[config.mk]
export PLATFORM = ihp-sg13g2
export DESIGN_NAME = fetch_pc_controller_flat
export DESIGN_NICKNAME = d
export VERILOG_FILES = /design/src/rtl/fetch_pc_controller_if.sv /design/src/rtl/fetch_pc_controller.sv /design/src/flat_wrapper.sv
export SDC_FILE = /design/constraint.sdc
export NUM_CORES = 1
export LEC_CHECK = 0
export BUFFER_PORTS_ARGS = -buffer_cell sg13g2_buf_2
export CORE_AREA = 20 20 181 144
export DETAILED_ROUTE_END_ITERATION = 12
export DIE_AREA = 0 0 201 164
export PLACE_DENSITY = 0.55
export SLEW_MARGIN = 5
export SYNTH_ARGS = -nofsm -noshare
export SYNTH_HDL_FRONTEND = slang
export SYNTH_SLANG_ARGS = --single-unit
[constraint.sdc]
create_clock -name clk -period 1.78 [get_ports clk]
set_input_delay 0.089 -clock clk [delete_from_list [all_inputs] [get_ports clk]]
set_output_delay 0.089 -clock clk [all_outputs]
set_load 0.02 [all_outputs]
[src/rtl/fetch_pc_controller_if.sv]
// Fetch-stage PC control bundle: hazard/redirect inputs, imem handshake,
// and the PC / IF-ID register controls driven back by the controller.
interface fetch_pc_controller_if;
  logic [31:0] pc_i;
  logic        stall_i;
  logic        branch_taken_i;
  logic [31:0] branch_target_i;
  logic        jump_i;
  logic [31:0] jump_target_i;
  logic        trap_i;
  logic        imem_ready_i;
  logic        pc_write_o;
  logic [31:0] pc_next_o;
  logic        imem_req_o;
  logic        if_id_write_o;
  logic        if_id_flush_o;
  logic        pending_o;

  // Controller side
  modport slave (
    input  pc_i, stall_i, branch_taken_i, branch_target_i, jump_i,
           jump_target_i, trap_i, imem_ready_i,
    output pc_write_o, pc_next_o, imem_req_o, if_id_write_o,
           if_id_flush_o, pending_o
  );

  // Pipeline / environment side
  modport master (
    output pc_i, stall_i, branch_taken_i, branch_target_i, jump_i,
           jump_target_i, trap_i, imem_ready_i,
    input  pc_write_o, pc_next_o, imem_req_o, if_id_write_o,
           if_id_flush_o, pending_o
  );
endinterface

[src/rtl/fetch_pc_controller.sv]
// Fetch-stage program counter sequencer.
// Chooses the next PC (sequential / branch / jump / trap), honours load-use
// stalls, and parks a redirect while instruction memory is not ready so the
// redirect is applied on the first ready cycle.
//
// state | meaning
// ------+--------------------------------------------------------------
// BOOT  | one cycle after reset release, loads RESET_VECTOR
// FETCH | normal fetch, sequential advance or immediate redirect
// WAIT  | fetch outstanding, memory not ready, no redirect held
// PEND  | redirect latched in pend_target, waiting for memory ready
module fetch_pc_controller #(
  parameter logic [31:0] RESET_VECTOR = 32'h0000_0000,
  parameter logic [31:0] TRAP_VECTOR  = 32'h0000_0100
) (
  input  logic                  clk,
  input  logic                  res,
  fetch_pc_controller_if.slave  bus
);

  typedef enum logic [1:0] {
    BOOT  = 2'd0,
    FETCH = 2'd1,
    WAIT  = 2'd2,
    PEND  = 2'd3
  } state_t;

  localparam logic [31:0] ALIGN_MASK = 32'hFFFF_FFFC;

  state_t      state_q, state_d;
  logic [31:0] pend_target_q, pend_target_d;
  logic        pend_flush_q, pend_flush_d;
  // Remembers that the parked redirect is a trap so a later branch/jump
  // (lower priority) cannot overwrite it.
  logic        pend_trap_q, pend_trap_d;

  logic        redirect;
  logic [31:0] redirect_target;
  logic [31:0] pc_seq;
  logic        pend_take_new;

  logic        pc_write;
  logic [31:0] pc_next;
  logic        imem_req;
  logic        if_id_write;
  logic        if_id_flush;
  logic        pending;

  // Redirect source selection: trap, then jump, then branch; word aligned
  always_comb begin
    redirect = bus.trap_i | bus.jump_i | bus.branch_taken_i;
    if (bus.trap_i) begin
      redirect_target = TRAP_VECTOR & ALIGN_MASK;
    end else if (bus.jump_i) begin
      redirect_target = bus.jump_target_i & ALIGN_MASK;
    end else begin
      redirect_target = bus.branch_target_i & ALIGN_MASK;
    end
  end

  assign pc_seq = bus.pc_i + 32'd4;

  // A fresh redirect replaces the parked one unless it would demote a trap
  assign pend_take_new = redirect & (bus.trap_i | ~pend_trap_q);

  // State and pending-redirect registers
  always_ff @(posedge clk or posedge res) begin
    if (res) begin
      state_q       <= BOOT;
      pend_target_q <= 32'h0000_0000;
      pend_flush_q  <= 1'b0;
      pend_trap_q   <= 1'b0;
    end else begin
      state_q       <= state_d;
      pend_target_q <= pend_target_d;
      pend_flush_q  <= pend_flush_d;
      pend_trap_q   <= pend_trap_d;
    end
  end

  // Next-state and output decode; reset forces outputs immediately
  always_comb begin
    state_d       = state_q;
    pend_target_d = pend_target_q;
    pend_flush_d  = pend_flush_q;
    pend_trap_d   = pend_trap_q;
    pc_write      = 1'b0;
    pc_next       = pc_seq;
    imem_req      = 1'b0;
    if_id_write   = 1'b0;
    if_id_flush   = 1'b0;
    pending       = 1'b0;

    case (state_q)
      BOOT: begin
        pc_write    = 1'b1;
        pc_next     = RESET_VECTOR;
        if_id_flush = 1'b1;
        state_d     = FETCH;
      end

      FETCH: begin
        imem_req = 1'b1;
        if (redirect) begin
          if_id_flush = 1'b1;
          if (bus.imem_ready_i) begin
            pc_write    = 1'b1;
            pc_next     = redirect_target;
            if_id_write = 1'b1;
          end else begin
            pend_target_d = redirect_target;
            pend_flush_d  = 1'b1;
            pend_trap_d   = bus.trap_i;
            state_d       = PEND;
          end
        end else if (bus.stall_i) begin
          // hold PC and IF/ID; nothing to do
        end else if (bus.imem_ready_i) begin
          pc_write    = 1'b1;
          pc_next     = pc_seq;
          if_id_write = 1'b1;
        end else begin
          if_id_flush = 1'b1;
          state_d     = WAIT;
        end
      end

      WAIT: begin
        imem_req    = 1'b1;
        if_id_flush = 1'b1;
        if (redirect) begin
          pend_target_d = redirect_target;
          pend_flush_d  = 1'b1;
          pend_trap_d   = bus.trap_i;
          state_d       = PEND;
        end else if (bus.imem_ready_i) begin
          // Data arrived: behaves like a normal sequential FETCH cycle
          if_id_flush = 1'b0;
          state_d     = FETCH;
          if (!bus.stall_i) begin
            pc_write    = 1'b1;
            pc_next     = pc_seq;
            if_id_write = 1'b1;
          end
        end
      end

      PEND: begin
        pending     = pend_flush_q;
        imem_req    = 1'b1;
        if_id_flush = 1'b1;
        if (pend_take_new) begin
          pend_target_d = redirect_target;
          pend_trap_d   = bus.trap_i;
        end
        if (bus.imem_ready_i) begin
          pc_write      = 1'b1;
          pc_next       = pend_take_new ? redirect_target : pend_target_q;
          if_id_write   = 1'b1;
          pend_flush_d  = 1'b0;
          pend_trap_d   = 1'b0;
          state_d       = FETCH;
        end
      end

      default: begin
        state_d = BOOT;
      end
    endcase

    if (res) begin
      pc_write    = 1'b0;
      pc_next     = RESET_VECTOR;
      imem_req    = 1'b0;
      if_id_write = 1'b0;
      if_id_flush = 1'b1;
      pending     = 1'b0;
    end
  end

  assign bus.pc_write_o    = pc_write;
  assign bus.pc_next_o     = pc_next;
  assign bus.imem_req_o    = imem_req;
  assign bus.if_id_write_o = if_id_write;
  assign bus.if_id_flush_o = if_id_flush;
  assign bus.pending_o     = pending;

endmodule

[src/flat_wrapper.sv]
// flat-port wrapper written by rule: the top's interface ports become plain ports
module fetch_pc_controller_flat 
#(
  parameter logic [31:0] RESET_VECTOR = 32'h0000_0000,
  parameter logic [31:0] TRAP_VECTOR  = 32'h0000_0100
)
  (clk, res, bus_pc_i, bus_stall_i, bus_branch_taken_i, bus_branch_target_i, bus_jump_i, bus_jump_target_i, bus_trap_i, bus_imem_ready_i, bus_pc_write_o, bus_pc_next_o, bus_imem_req_o, bus_if_id_write_o, bus_if_id_flush_o, bus_pending_o);
  fetch_pc_controller_if bus_i ();
  input  logic clk;
  input  logic res;
  input wire logic [$bits(bus_i.pc_i)-1:0] bus_pc_i;
  input wire logic [$bits(bus_i.stall_i)-1:0] bus_stall_i;
  input wire logic [$bits(bus_i.branch_taken_i)-1:0] bus_branch_taken_i;
  input wire logic [$bits(bus_i.branch_target_i)-1:0] bus_branch_target_i;
  input wire logic [$bits(bus_i.jump_i)-1:0] bus_jump_i;
  input wire logic [$bits(bus_i.jump_target_i)-1:0] bus_jump_target_i;
  input wire logic [$bits(bus_i.trap_i)-1:0] bus_trap_i;
  input wire logic [$bits(bus_i.imem_ready_i)-1:0] bus_imem_ready_i;
  output wire logic [$bits(bus_i.pc_write_o)-1:0] bus_pc_write_o;
  output wire logic [$bits(bus_i.pc_next_o)-1:0] bus_pc_next_o;
  output wire logic [$bits(bus_i.imem_req_o)-1:0] bus_imem_req_o;
  output wire logic [$bits(bus_i.if_id_write_o)-1:0] bus_if_id_write_o;
  output wire logic [$bits(bus_i.if_id_flush_o)-1:0] bus_if_id_flush_o;
  output wire logic [$bits(bus_i.pending_o)-1:0] bus_pending_o;
  assign bus_i.pc_i = bus_pc_i;
  assign bus_i.stall_i = bus_stall_i;
  assign bus_i.branch_taken_i = bus_branch_taken_i;
  assign bus_i.branch_target_i = bus_branch_target_i;
  assign bus_i.jump_i = bus_jump_i;
  assign bus_i.jump_target_i = bus_jump_target_i;
  assign bus_i.trap_i = bus_trap_i;
  assign bus_i.imem_ready_i = bus_imem_ready_i;
  assign bus_pc_write_o = bus_i.pc_write_o;
  assign bus_pc_next_o = bus_i.pc_next_o;
  assign bus_imem_req_o = bus_i.imem_req_o;
  assign bus_if_id_write_o = bus_i.if_id_write_o;
  assign bus_if_id_flush_o = bus_i.if_id_flush_o;
  assign bus_pending_o = bus_i.pending_o;
  fetch_pc_controller #(.RESET_VECTOR(RESET_VECTOR), .TRAP_VECTOR(TRAP_VECTOR)) u_core (.clk(clk), .res(res), .bus(bus_i));
endmodule
* Word level (Yosys, flattened, before mapping)
Cells that the tools add are included.
Storage, ports and cells: bits in registers 36, bits of input ports 103, word-level logic and storage cells 77
Cells by class: add/sub/neg operators 1, equal/unequal tests 9, muxes and demuxes 50, bitwise gates (word level) 5, reductions and logical operators 8
Operator list (count):
- $mux W32 | 10
- $pmux W32 S4 | 1
- $pmux W32 S3 | 1
- $add A32 B3 Y32 const B | 1
- $mux W1 | 26
- $mux W2 | 6
- $pmux W1 S3 | 4
- $reduce_and A5 Y1 | 2
- $pmux W2 S4 | 1
- $ne A3 B2 Y1 const B | 2
- $eq A2 B2 Y1 const B | 2
- $ne A2 B1 Y1 const B | 2
- $ne A2 B2 Y1 const B | 2
- $pmux W1 S4 | 1
- $reduce_and A4 Y1 | 1
- $or A1 B1 Y1 | 3
- $reduce_bool A3 Y1 | 1
- $reduce_or A3 Y1 | 1
- $eq A2 B1 Y1 const B | 1
- $logic_not A2 Y1 | 1
- $reduce_and A2 Y1 | 1
- $reduce_or A2 Y1 | 1
- $and A1 B1 Y1 | 1
- $not A1 Y1 | 1

* Longest topological paths before layout
Gate-level depths: netlist of the first run.
depth in word-level cells 7, mapped depth 10, gate-level depth less buffers 5

* Worst setup path before layout of the first run
No wires, ideal clock.
kind in2out, start input res, end output bus_pc_next_o[13], arrival time 1339 ps, data required time 1691 ps, path slack 352 ps, cell stages on the path 4, path buffers 1, cell sequence buf_1 -> inv_1 -> nand2_1 -> o21ai_1
On the way: word-level cells in the longest chain between the ends 1
RTL lines:
- start, declared | RTL line flat_wrapper.sv:10 | input logic res;
- $mux W32 | RTL line fetch_pc_controller.sv:171 | if (res) begin
- end, declared | RTL line flat_wrapper.sv:20 | output wire logic [$bits(bus_i.pc_next_o)-1:0] bus_pc_next_o;
Every way passes these cells.

* Worst setup path after layout of the first run
start register u_core.state_q[1], end output bus_pc_next_o[8]
On the way: word-level cells in the longest chain between the ends 3, elaborated cells between the ends (all ways) 6
RTL lines:
- start, declared | RTL line fetch_pc_controller.sv:30 | state_t state_q, state_d;
- start signal, assigned | RTL line fetch_pc_controller.sv:74 | state_q <= state_d;
- $eq A2 B2 Y1, or another cell as far along | RTL line fetch_pc_controller.sv:94 | case (state_q)
- $pmux W32 S4 (*) | RTL line fetch_pc_controller.sv:94
- $mux W32 (*) | RTL line fetch_pc_controller.sv:171
Mark *: on every way between the ends. The rest lies on a longest branch, timed or not.

==> metrics.txt, run 1 <==
Net Count, Synth=approximately 650; worst hold slack=between 150 and 200 ps; Layout Skew=about 2.5 ps; CP Capture Type=primary output; post-route insts no fill=between 700 and 800; Storage cell area=around 1800 um^2; Die H=~160 um; clock buffer depth=2; Cells after Synth=between 500 and 600; max-fanout violation count=0; CP required=~1700 ps; R2R Setup Slk=around 370 ps; max-cap violations=0; Mapped Area=~6700 um^2; GPL Wtd Cong=0.575; peak supply drop=about 5.7 mV; status=complete, no violations; Worst Setup Start Kind=flop; Ys Warns=1; Worst EP arrival=1530 ps; pre-CTS setup slack=264 ps; grt total ovfl=0; RR Startpoint=u_core.state_q[0]$_DFFE_PP0P_; num rows=32; TritonCTS clock tree=done; compound-cell area share of the yosys netlist=24.4%; depth of the worst register-to-register path=8; Most used DFF post-synth=dfrbpq_1; layout cell share with drive strength beyond 1=23.3%; routed wire length per instance=28.3 um; syn avg cell area=around 12 um^2; Skew-Pair Late Insertion Delay=170 ps; vias in the first global route=4,624; Final ANT Viol Nets=0; Placed Cells=slightly below 700; DR pass1 iterations=4; multi-input logic area=~4200 um^2; post-synthesis sequential area ratio=between 20% and 30%; drt initial violations=214; DR top layer=Metal5; vias post-DR=4,339; Layout area overhead=21.0%; Final Hold Vio Count=0; Worst-path clk slew=30 ps; tap cells=0; Worst slew margin=between 80% and 90%; worst hold path startpoint=bus_branch_taken_i; simple-gate share of the synthesized area=~29%; Tmin final=~1600 ps; synth cell count leaders=nand2_1, a21oi_1, a22oi_1, inv_1, dfrbpq_1; Num Clock Sinks=36; final setup vio count=0; core area=19,500 um^2; Root Driver=buf_8; RSZ-0062 raised after global routing=false; Worst-Margin Slew=434 ps; initial antenna violation count=0; Fmax achieved=0.619 GHz; Metal3 routed WL=roughly 11 mm; most frequent cell after synthesis=nand2_1; WL Metal2=roughly 9.0 mm; largest family of logic cells by synthesized area=simple AND/OR/NAND/NOR gates; total power=2.39 mW; final routed DRC violation total=0; Worst Hold Class=in -> reg; largest net degree at the start of global routing=9; Antenna diodes=0; crit path kind=reg -> out; post-synthesis mux area share=approximately 3.5%; R2R Path End=u_core.pend_target_q[26]$_DFFE_PP0P_; synthesized-area fraction occupied by xor and xnor cells=between 4 and 5%; top cell type by total area after synthesis=dfrbpq_1; port buffer count=135; largest cells by area after synthesis=dfrbpq_1, a22oi_1, a21oi_1; detail-routed via count per cell=approximately 6.2; H-tree depth=3; hold path endpoint=u_core.state_q[0]$_DFFE_PP0P_; post-detail-place hpwl=around 17 mm; Cell variety after synth=32; I/O pin count=140; filler instances=about 1,300; DRT Wirelength=roughly 20 mm; initial core utilization=between 30 and 40%; Die ar.=about 33,000 um^2; Leak=732 nW; routed length on Metal4=440 um; share of Yosys cell area claimed by the top area cell type=a little over a quarter; GR Util All Layers=about 8%; hold path depth=3; CTS Hold Bufs=0; first-pass GRT wire length=29.9 mm; period utilization=between 90 and 100%; Setup TNS=0 ps; synthesized flop and latch total=36; Cell Pwr Density=a little under 300 nW/um^2; crit path max fanout=8; post-layout net count=just over 800; TritonCTS buffer count=9; die width=between 200 and 250 um; Slew Limit Fails=0; final worst slack=around 160 ps
[critical path: stages, from the launching register on]
cell      delay, ps
dfrbpq_1        230
buf_1           150
inv_1           130
a21o_2          220
and2_1          110
buf_1           150
a221oi_1        190
nor2_1           80
buf_2           110
[where the power goes]
part	switching (mW)	internal, mW
clock	0.231	0.377
combinational	0.343	0.234
sequential	0.0271	1.18
[through the flow]
| step | util, % | cell area (um^2) |
|---|---|---|
| floorplan | - | 6720 |
| global placement | 40.4 | 7860 |
| detailed placement | 40.4 | 7860 |
| CTS | 41.6 | 8090 |
| global route | 41.8 | 8130 |
| finish | 41.8 | 8130 |
[worst max-delay path by stage]
stage	startpoint	endpoint	slack (ps)	cells past startpoint
final	u_core.state_q[1]$_DFFE_PP0P_	bus_pc_next_o[8]	160	8
after global routing	u_core.state_q[1]$_DFFE_PP0P_	bus_pc_next_o[8]	10	8
after CTS	u_core.state_q[0]$_DFFE_PP0P_	bus_pc_next_o[31]	60	8
after detailed placement	bus_pc_i[2]	bus_pc_next_o[31]	260	8
after global placement	bus_pc_i[2]	bus_pc_next_o[31]	260	8
after floorplan	res	bus_pc_next_o[13]	350	4
[state kept, by name (all words and copies together) (netlist names)]
| signal | flops |
|---|---|
| u_core.pend_trap_q | 1 |
| u_core.pend_target_q | 32 |
| u_core.state_q | 2 |
| u_core.pend_flush_q | 1 |
[kinds of logic (layout without fill, tap and decap cells)]
kind of cell,after synthesis,in the layout
AO/OA/AOI/OAI,162,162
AND/OR/NAND/NOR,217,217
multiplexers,13,13
XOR/XNOR,21,21
buffers and inverters,96,255
flip-flops,36,36
[area by class of cell]
cell class / instances / area share (%)
multi-input cells: 413 / 51.3
clock inverters: 4 / 0.268
clock buffers: 9 / 2.61
repair buffers: 200 / 21.3
inverters: 42 / 2.81
flip-flops and latches: 36 / 21.7
[routing by layer]
| metal | vias to the layer above | GRT usage [%] |
|---|---|---|
| Metal1 | 2257 | - |
| Metal5 | - | 0 |
| Metal3 | 76 | 15.1 |
| Metal2 | 2004 | 16.6 |
| Metal4 | 2 | 0 |
[repair_timing]
item,4_1_cts,5_1_grt
setup buffers,0,2
gates resized for setup,0,7
endpoints found under the setup margin,0,25
[layout by cell type, fill, tap and decap left out, types with 5 or more instances in the layout]
cell and instances:
nand2b_1 18, nand3_1 30, a21o_1 15, buf_8 9
mux2_1 13, inv_1 46, a21oi_1 58, nor2b_1 5
dfrbpq_1 36, nor3_1 5, and4_1 5, and2_1 18
xnor2_1 15, and3_1 5, nand2_1 69, a22oi_1 53
nor2_1 14, o21ai_1 31, nand4_1 18, nor4_1 12
or2_1 6, xor2_1 6, buf_1 52, buf_2 146
(Power assumes the default switching activity.)
==> run 2: changes to the inputs <==
--- a/config.mk
+++ b/config.mk
@@ -6,10 +6,9 @@
 export NUM_CORES = 1
 export LEC_CHECK = 0
 export BUFFER_PORTS_ARGS = -buffer_cell sg13g2_buf_2
-export CORE_AREA = 20 20 181 144
+export CORE_AREA = 18 18 179 142
 export DETAILED_ROUTE_END_ITERATION = 12
-export DIE_AREA = 0 0 201 164
-export PLACE_DENSITY = 0.55
+export DIE_AREA = 0 0 197 160
 export SLEW_MARGIN = 5
 export SYNTH_ARGS = -nofsm -noshare
 export SYNTH_HDL_FRONTEND = slang
==> metrics.txt, run 2 (synthesized netlist as in run 1, its figures left out) <==
status=complete, no violations; multi-input logic area=about 4200 um^2; Worst Hold Class=in -> reg; CP Capture Type=primary output; Top Registers=u_core.pend_target_q x32, u_core.state_q x2; Crit path max-delay family=compound AO/OA/AOI/OAI gates; vias post-DR=roughly 4,500; GPL Wtd Cong=about 0.58; layout cell share with drive strength beyond 1=between 20% and 30%; filler instances=1,281; total power=~2.4 mW; commonest non-fill, non-tap cell in the layout=buf_2; max-cap violations=0; RSZ-0062 raised after global routing=true; Final ANT Viol Nets=0; peak supply drop=~6.1 mV; Setup TNS=0 ps; Worst Setup Start Kind=flop; Tmin final=between 1500 and 2000 ps; detail-routed via count per cell=around 6.3; Finished Cell Area=just over 8000 um^2; Layout Skew=2.00 ps; Root Driver=buf_8; Die ar.=31,500 um^2; vias in the first global route=roughly 4,600; Antenna diodes=0; R2R Setup Slk=around 260 ps; post-route insts no fill=a little over 700; first-pass GRT wire length=between 30 and 40 mm; final setup vio count=0; TritonCTS buffer count=9; final routed DRC violation total=0; DRT Wirelength=about 20 mm; Critical path buffers and inverters=2; drt initial violations=315; largest reg by FF count=u_core.pend_target_q; CP required=between 1500 and 2000 ps; period utilization=roughly 94%; crit path max fanout=8; Storage cell area=between 1500 and 2000 um^2; Slew Limit Fails=0; post-layout net count=approximately 810; Final Hold Vio Count=0; worst path cell trace=nor2b_1, buf_1, a21o_1, a22oi_1, a21oi_1, a21o_1, buf_2; Fmax achieved=about 0.60 GHz; Layout area overhead=20.6%; utilization after layout=approximately two fifths; Num Clock Sinks=36; routed wire length per instance=28.3 um; GR Util All Layers=slightly above 8%; Worst slew margin=a little under nine tenths; max-fanout violation count=0; crit-path most repeated cell=a21o_1; Die H=around 160 um; clock buffer depth=2; post-detail-place hpwl=approximately 17 mm; port buffer count=between 100 and 150; area of placed instances=approximately 7800 um^2; Worst EP arrival=1580 ps; num rows=32; initial antenna violation count=0; grt total ovfl=0; max reg flops=32; CTS Hold Bufs=0; die width=between 150 and 200 um; Placed Cells=690; DR pass1 iterations=5; tap cells=0; slowest stage cell, crit path=nor2b_1; Worst-Margin Slew=371 ps; initial core utilization=34.6%; most frequent cells in the layout=buf_2, nand2_1, buf_1; TritonCTS clock tree=done; Skew-Pair Late Insertion Delay=roughly 170 ps; Worst-path clk slew=30 ps; I/O pin count=140; routed length on Metal4=around 830 um; H-tree depth=3; slowest stage delay, CP=approximately 280 ps; Metal3 routed WL=9.54 mm; Leak=between 700 and 800 nW; Cell Pwr Density=295 nW/um^2; core area=just under 20,000 um^2; WL Metal2=roughly 9.6 mm; largest net degree at the start of global routing=9; crit path kind=reg -> out
run 2: cell types whose count changed in the layout (fill, tap and decap cells not counted):
cell,change
buf_1,+10
buf_2,-8
buf_4,-2
run 2: report_power, final:
group,total (mW),internal [mW],switching (mW)
clock,0.604,0.377,0.227
sequential,1.21,1.18,0.0277
combinational,0.573,0.228,0.345
total,2.39,1.79,0.599
run 2: final cells by class:
class	count	area share (%)
Clock buffer	9	2.62
Clock inverter	4	0.269
Inverter	42	2.82
Multi-Input combinational cell	413	51.5
Sequential cell	36	21.8
Timing Repair Buffer	200	21.0
run 2: metal layers:
| layer | vias up | track usage [%] | part of all wire (%) |
|---|---|---|---|
| Metal5 | - | 0 | 0.015 |
| Metal4 | 2 | 0.113 | 4.2 |
| Metal3 | 153 | 14.2 | 48 |
| Metal2 | 2056 | 19.3 | 48 |
| Metal1 | 2257 | - | - |
run 2: worst min-delay path, delay by kind of cell:
| kind | cells | cell delay [ps] |
|---|---|---|
| AO/OA/AOI/OAI | 2 | 100 |
| buffers and inverters | 1 | 100 |
run 2: worst paths after layout:
path                                                      from                                   end  cells past startpoint
max                              u_core.state_q[0]$_DFFE_PP0P_                     bus_pc_next_o[25]                      7
min                                                 bus_trap_i        u_core.pend_trap_q$_DFFE_PP0P_                      3
max reg2reg                      u_core.state_q[0]$_DFFE_PP0P_  u_core.pend_target_q[30]$_DFFE_PP0P_                      9
min reg2reg                u_core.pend_target_q[0]$_DFFE_PP0P_   u_core.pend_target_q[0]$_DFFE_PP0P_                      1
max in group asynchronous                                  res   u_core.pend_target_q[5]$_DFFE_PP0P_                      4
min in group asynchronous                                  res  u_core.pend_target_q[29]$_DFFE_PP0P_                      3
run 2: timing repair:
action                     in CTS  in global routing
gates resized for setup         0                  5
setup buffers                   0                  1
hold endpoints to repair        0                  0
setup endpoints to repair       0                 20
run 2: per-stage QoR:
| stage | hold WS (ps) | worst slack, ps |
|---|---|---|
| 2_1_floorplan | 221 | 352 |
| 3_3_place_gp | 267 | 248 |
| 3_5_place_dp | 267 | 233 |
| 4_1_cts | 133 | 46.0 |
| 5_1_grt | 156 | -2.26 |
| 6_report | 149 | 110 |
==> run 3: changes to the inputs <==
==> constraint.sdc (replaced) <==
create_clock -name clk -period 1.78 [get_ports clk]
set_input_delay 0.356 -clock clk [delete_from_list [all_inputs] [get_ports clk]]
set_output_delay 0.356 -clock clk [all_outputs]
set_load 0.02 [all_outputs]
==> metrics.txt, run 3 (synthesized netlist as in run 1, its figures left out) <==
crit path max fanout=5; status=finished with violations; core area=roughly 19,000 um^2; die width=197 um; drt initial violations=305; layout cell share with drive strength beyond 1=28.5%; post-route insts no fill=slightly below 800; Worst EP arrival=~1500 ps; CP Capture Type=primary output; crit-path most repeated cell=buf_8; Cell Pwr Density=between 200 and 300 nW/um^2; failing checks=negative setup slack; max-cap violations=0; TritonCTS buffer count=9; post-detail-place hpwl=between 15 and 20 mm; GR Util All Layers=roughly 8.6%; vias post-DR=around 4,800; vias in the first global route=slightly below 5,000; R2R Path End=u_core.pend_target_q[20]$_DFFE_PP0P_; DR pass1 iterations=4; Slew Limit Fails=0; DRT Wirelength=21.2 mm; CTS Hold Bufs=0; commonest non-fill, non-tap cell in the layout=buf_2; RSZ-0062 raised after global routing=true; Metal3 routed WL=approximately 10 mm; R2R Setup Slk=around 400 ps; peak supply drop=roughly 4.5 mV; Die H=160 um; final setup vio count=8; worst path cell trace=buf_8, and4_2, nand4_1, buf_4, buf_8, nor3_2, xnor2_1, o21ai_1, buf_2; slowest stage delay, CP=around 210 ps; Die ar.=between 30,000 and 40,000 um^2; Num Clock Sinks=36; H-tree depth=3; crit path kind=in -> out; hold path endpoint=u_core.pend_target_q[0]$_DFFE_PP0P_; RR Startpoint=u_core.state_q[0]$_DFFE_PP0P_; routed length on Metal4=slightly below 900 um; port buffer count=135; CP required=approximately 1400 ps; DR top layer=Metal5; I/O pin count=140; clock buffer depth=2; Top Registers=u_core.pend_target_q x32, u_core.state_q x2; Layout area overhead=39.9%; first-pass GRT wire length=between 30 and 40 mm; Worst slew margin=approximately nine tenths; largest net degree at the start of global routing=9; largest reg by FF count=u_core.pend_target_q; Crit path max-delay family=simple AND/OR/NAND/NOR gates; Final Hold Vio Count=0; initial antenna violation count=0; Seq pwr share=about 48%; Tmin final=around 1900 ps; Placed Cells=about 760; slowest stage cell, crit path=and4_2; period utilization=105%; TritonCTS clock tree=done; Worst Setup Start Kind=input pin; GPL Wtd Cong=0.581; initial core utilization=~35%; num rows=32; Layout Skew=around 2.7 ps; Setup TNS=-274 ps; Leak=about 670 nW; Worst Hold Class=reg -> reg; grt total ovfl=0; Fmax achieved=roughly 0.54 GHz; Worst-Margin Slew=~240 ps; routed wire length per instance=approximately 27 um; combinational share of power=a little over a quarter; Final ANT Viol Nets=0; detail-routed via count per cell=roughly 6.0; hold path depth=1; max-fanout violation count=0; Root Driver=buf_8; max reg flops=32; post-layout net count=between 800 and 900; Sw Share=approximately 25%; depth of the worst register-to-register path=8; Pint=~1.9 mW; WL Metal2=roughly 10 mm; Antenna diodes=0; P_sw=roughly 630 uW; Worst-path clk slew=roughly 30 ps; Critical path buffers and inverters=4; final routed DRC violation total=0; worst hold path startpoint=u_core.pend_target_q[0]$_DFFE_PP0P_; final worst slack=-84.9 ps; Skew-Pair Late Insertion Delay=about 170 ps; tap cells=0; most frequent cells in the layout=buf_2, buf_1, nand2_1; power share of the clock group=between 20% and 30%
## run 3: cell count changes in the layout (fill, tap and decap cells not counted), sizes merged
cell | before | now
buf | 209 | 298
## run 3: worst max path at each step
stage	start	to	cells after the start
after floorplan	bus_pc_i[12]	bus_pc_next_o[31]	7
after global placement	bus_pc_i[5]	bus_pc_next_o[31]	8
after detailed placement	bus_pc_i[5]	bus_pc_next_o[31]	8
after CTS	bus_pc_i[3]	bus_pc_next_o[26]	9
after global routing	bus_pc_i[3]	bus_pc_next_o[27]	9
final	bus_pc_i[3]	bus_pc_next_o[27]	9
## run 3: what timing repair did
item,CTS,global route
pin swaps,22,39
setup buffers,8,17
resized for setup,31,39
setup endpoints to repair,29,32
## run 3: final cells by class
type                       instances  area, um^2
fill                            1231       10000
multi-input combinational        413        4340
timing repair buffer             289        2820
sequential                        36        1770
inverter                          42         234
clock buffer                       9         212
clock inverter                     4        21.8
## run 3: routing by layer
layer   global-route usage, %  vias up
Metal5                      0        -
Metal4                  0.352        7
Metal3                   15.2      163
Metal2                   19.5     2165
Metal1                      -     2440
## run 3: worst reg2reg max path: stages (launching register included)
cell,delay [ps]
dfrbpq_2,240
buf_1,140
nor2b_1,140
a22oi_1,80
o21ai_1,140
buf_2,160
buf_1,200
a22oi_1,110
inv_1,50
## run 3: power by group through the flow
stage | Clock [mW] | Sequential, mW | Combinational (mW)
global placement | 0 | 1.21 | 0.597
detailed placement | 0 | 1.22 | 0.612
global route | 0.654 | 1.22 | 0.737
finish | 0.614 | 1.21 | 0.674
floorplan | 0 | 1.21 | 0.358
CTS | 0.620 | 1.21 | 0.632
## run 3: per-stage QoR
stage	total power [mW]	cell area [um^2]	hold WS (ps)	utilization (%)	setup WS, ps
after floorplan	1.57	6720	256	-	77.7
after global placement	1.81	8470	267	43.7	-160
after detailed placement	1.83	8470	273	43.7	-141
after CTS	2.46	8990	280	46.4	-79.0
after global routing	2.61	9400	297	48.5	-151
final	2.50	9400	278	48.5	-84.9
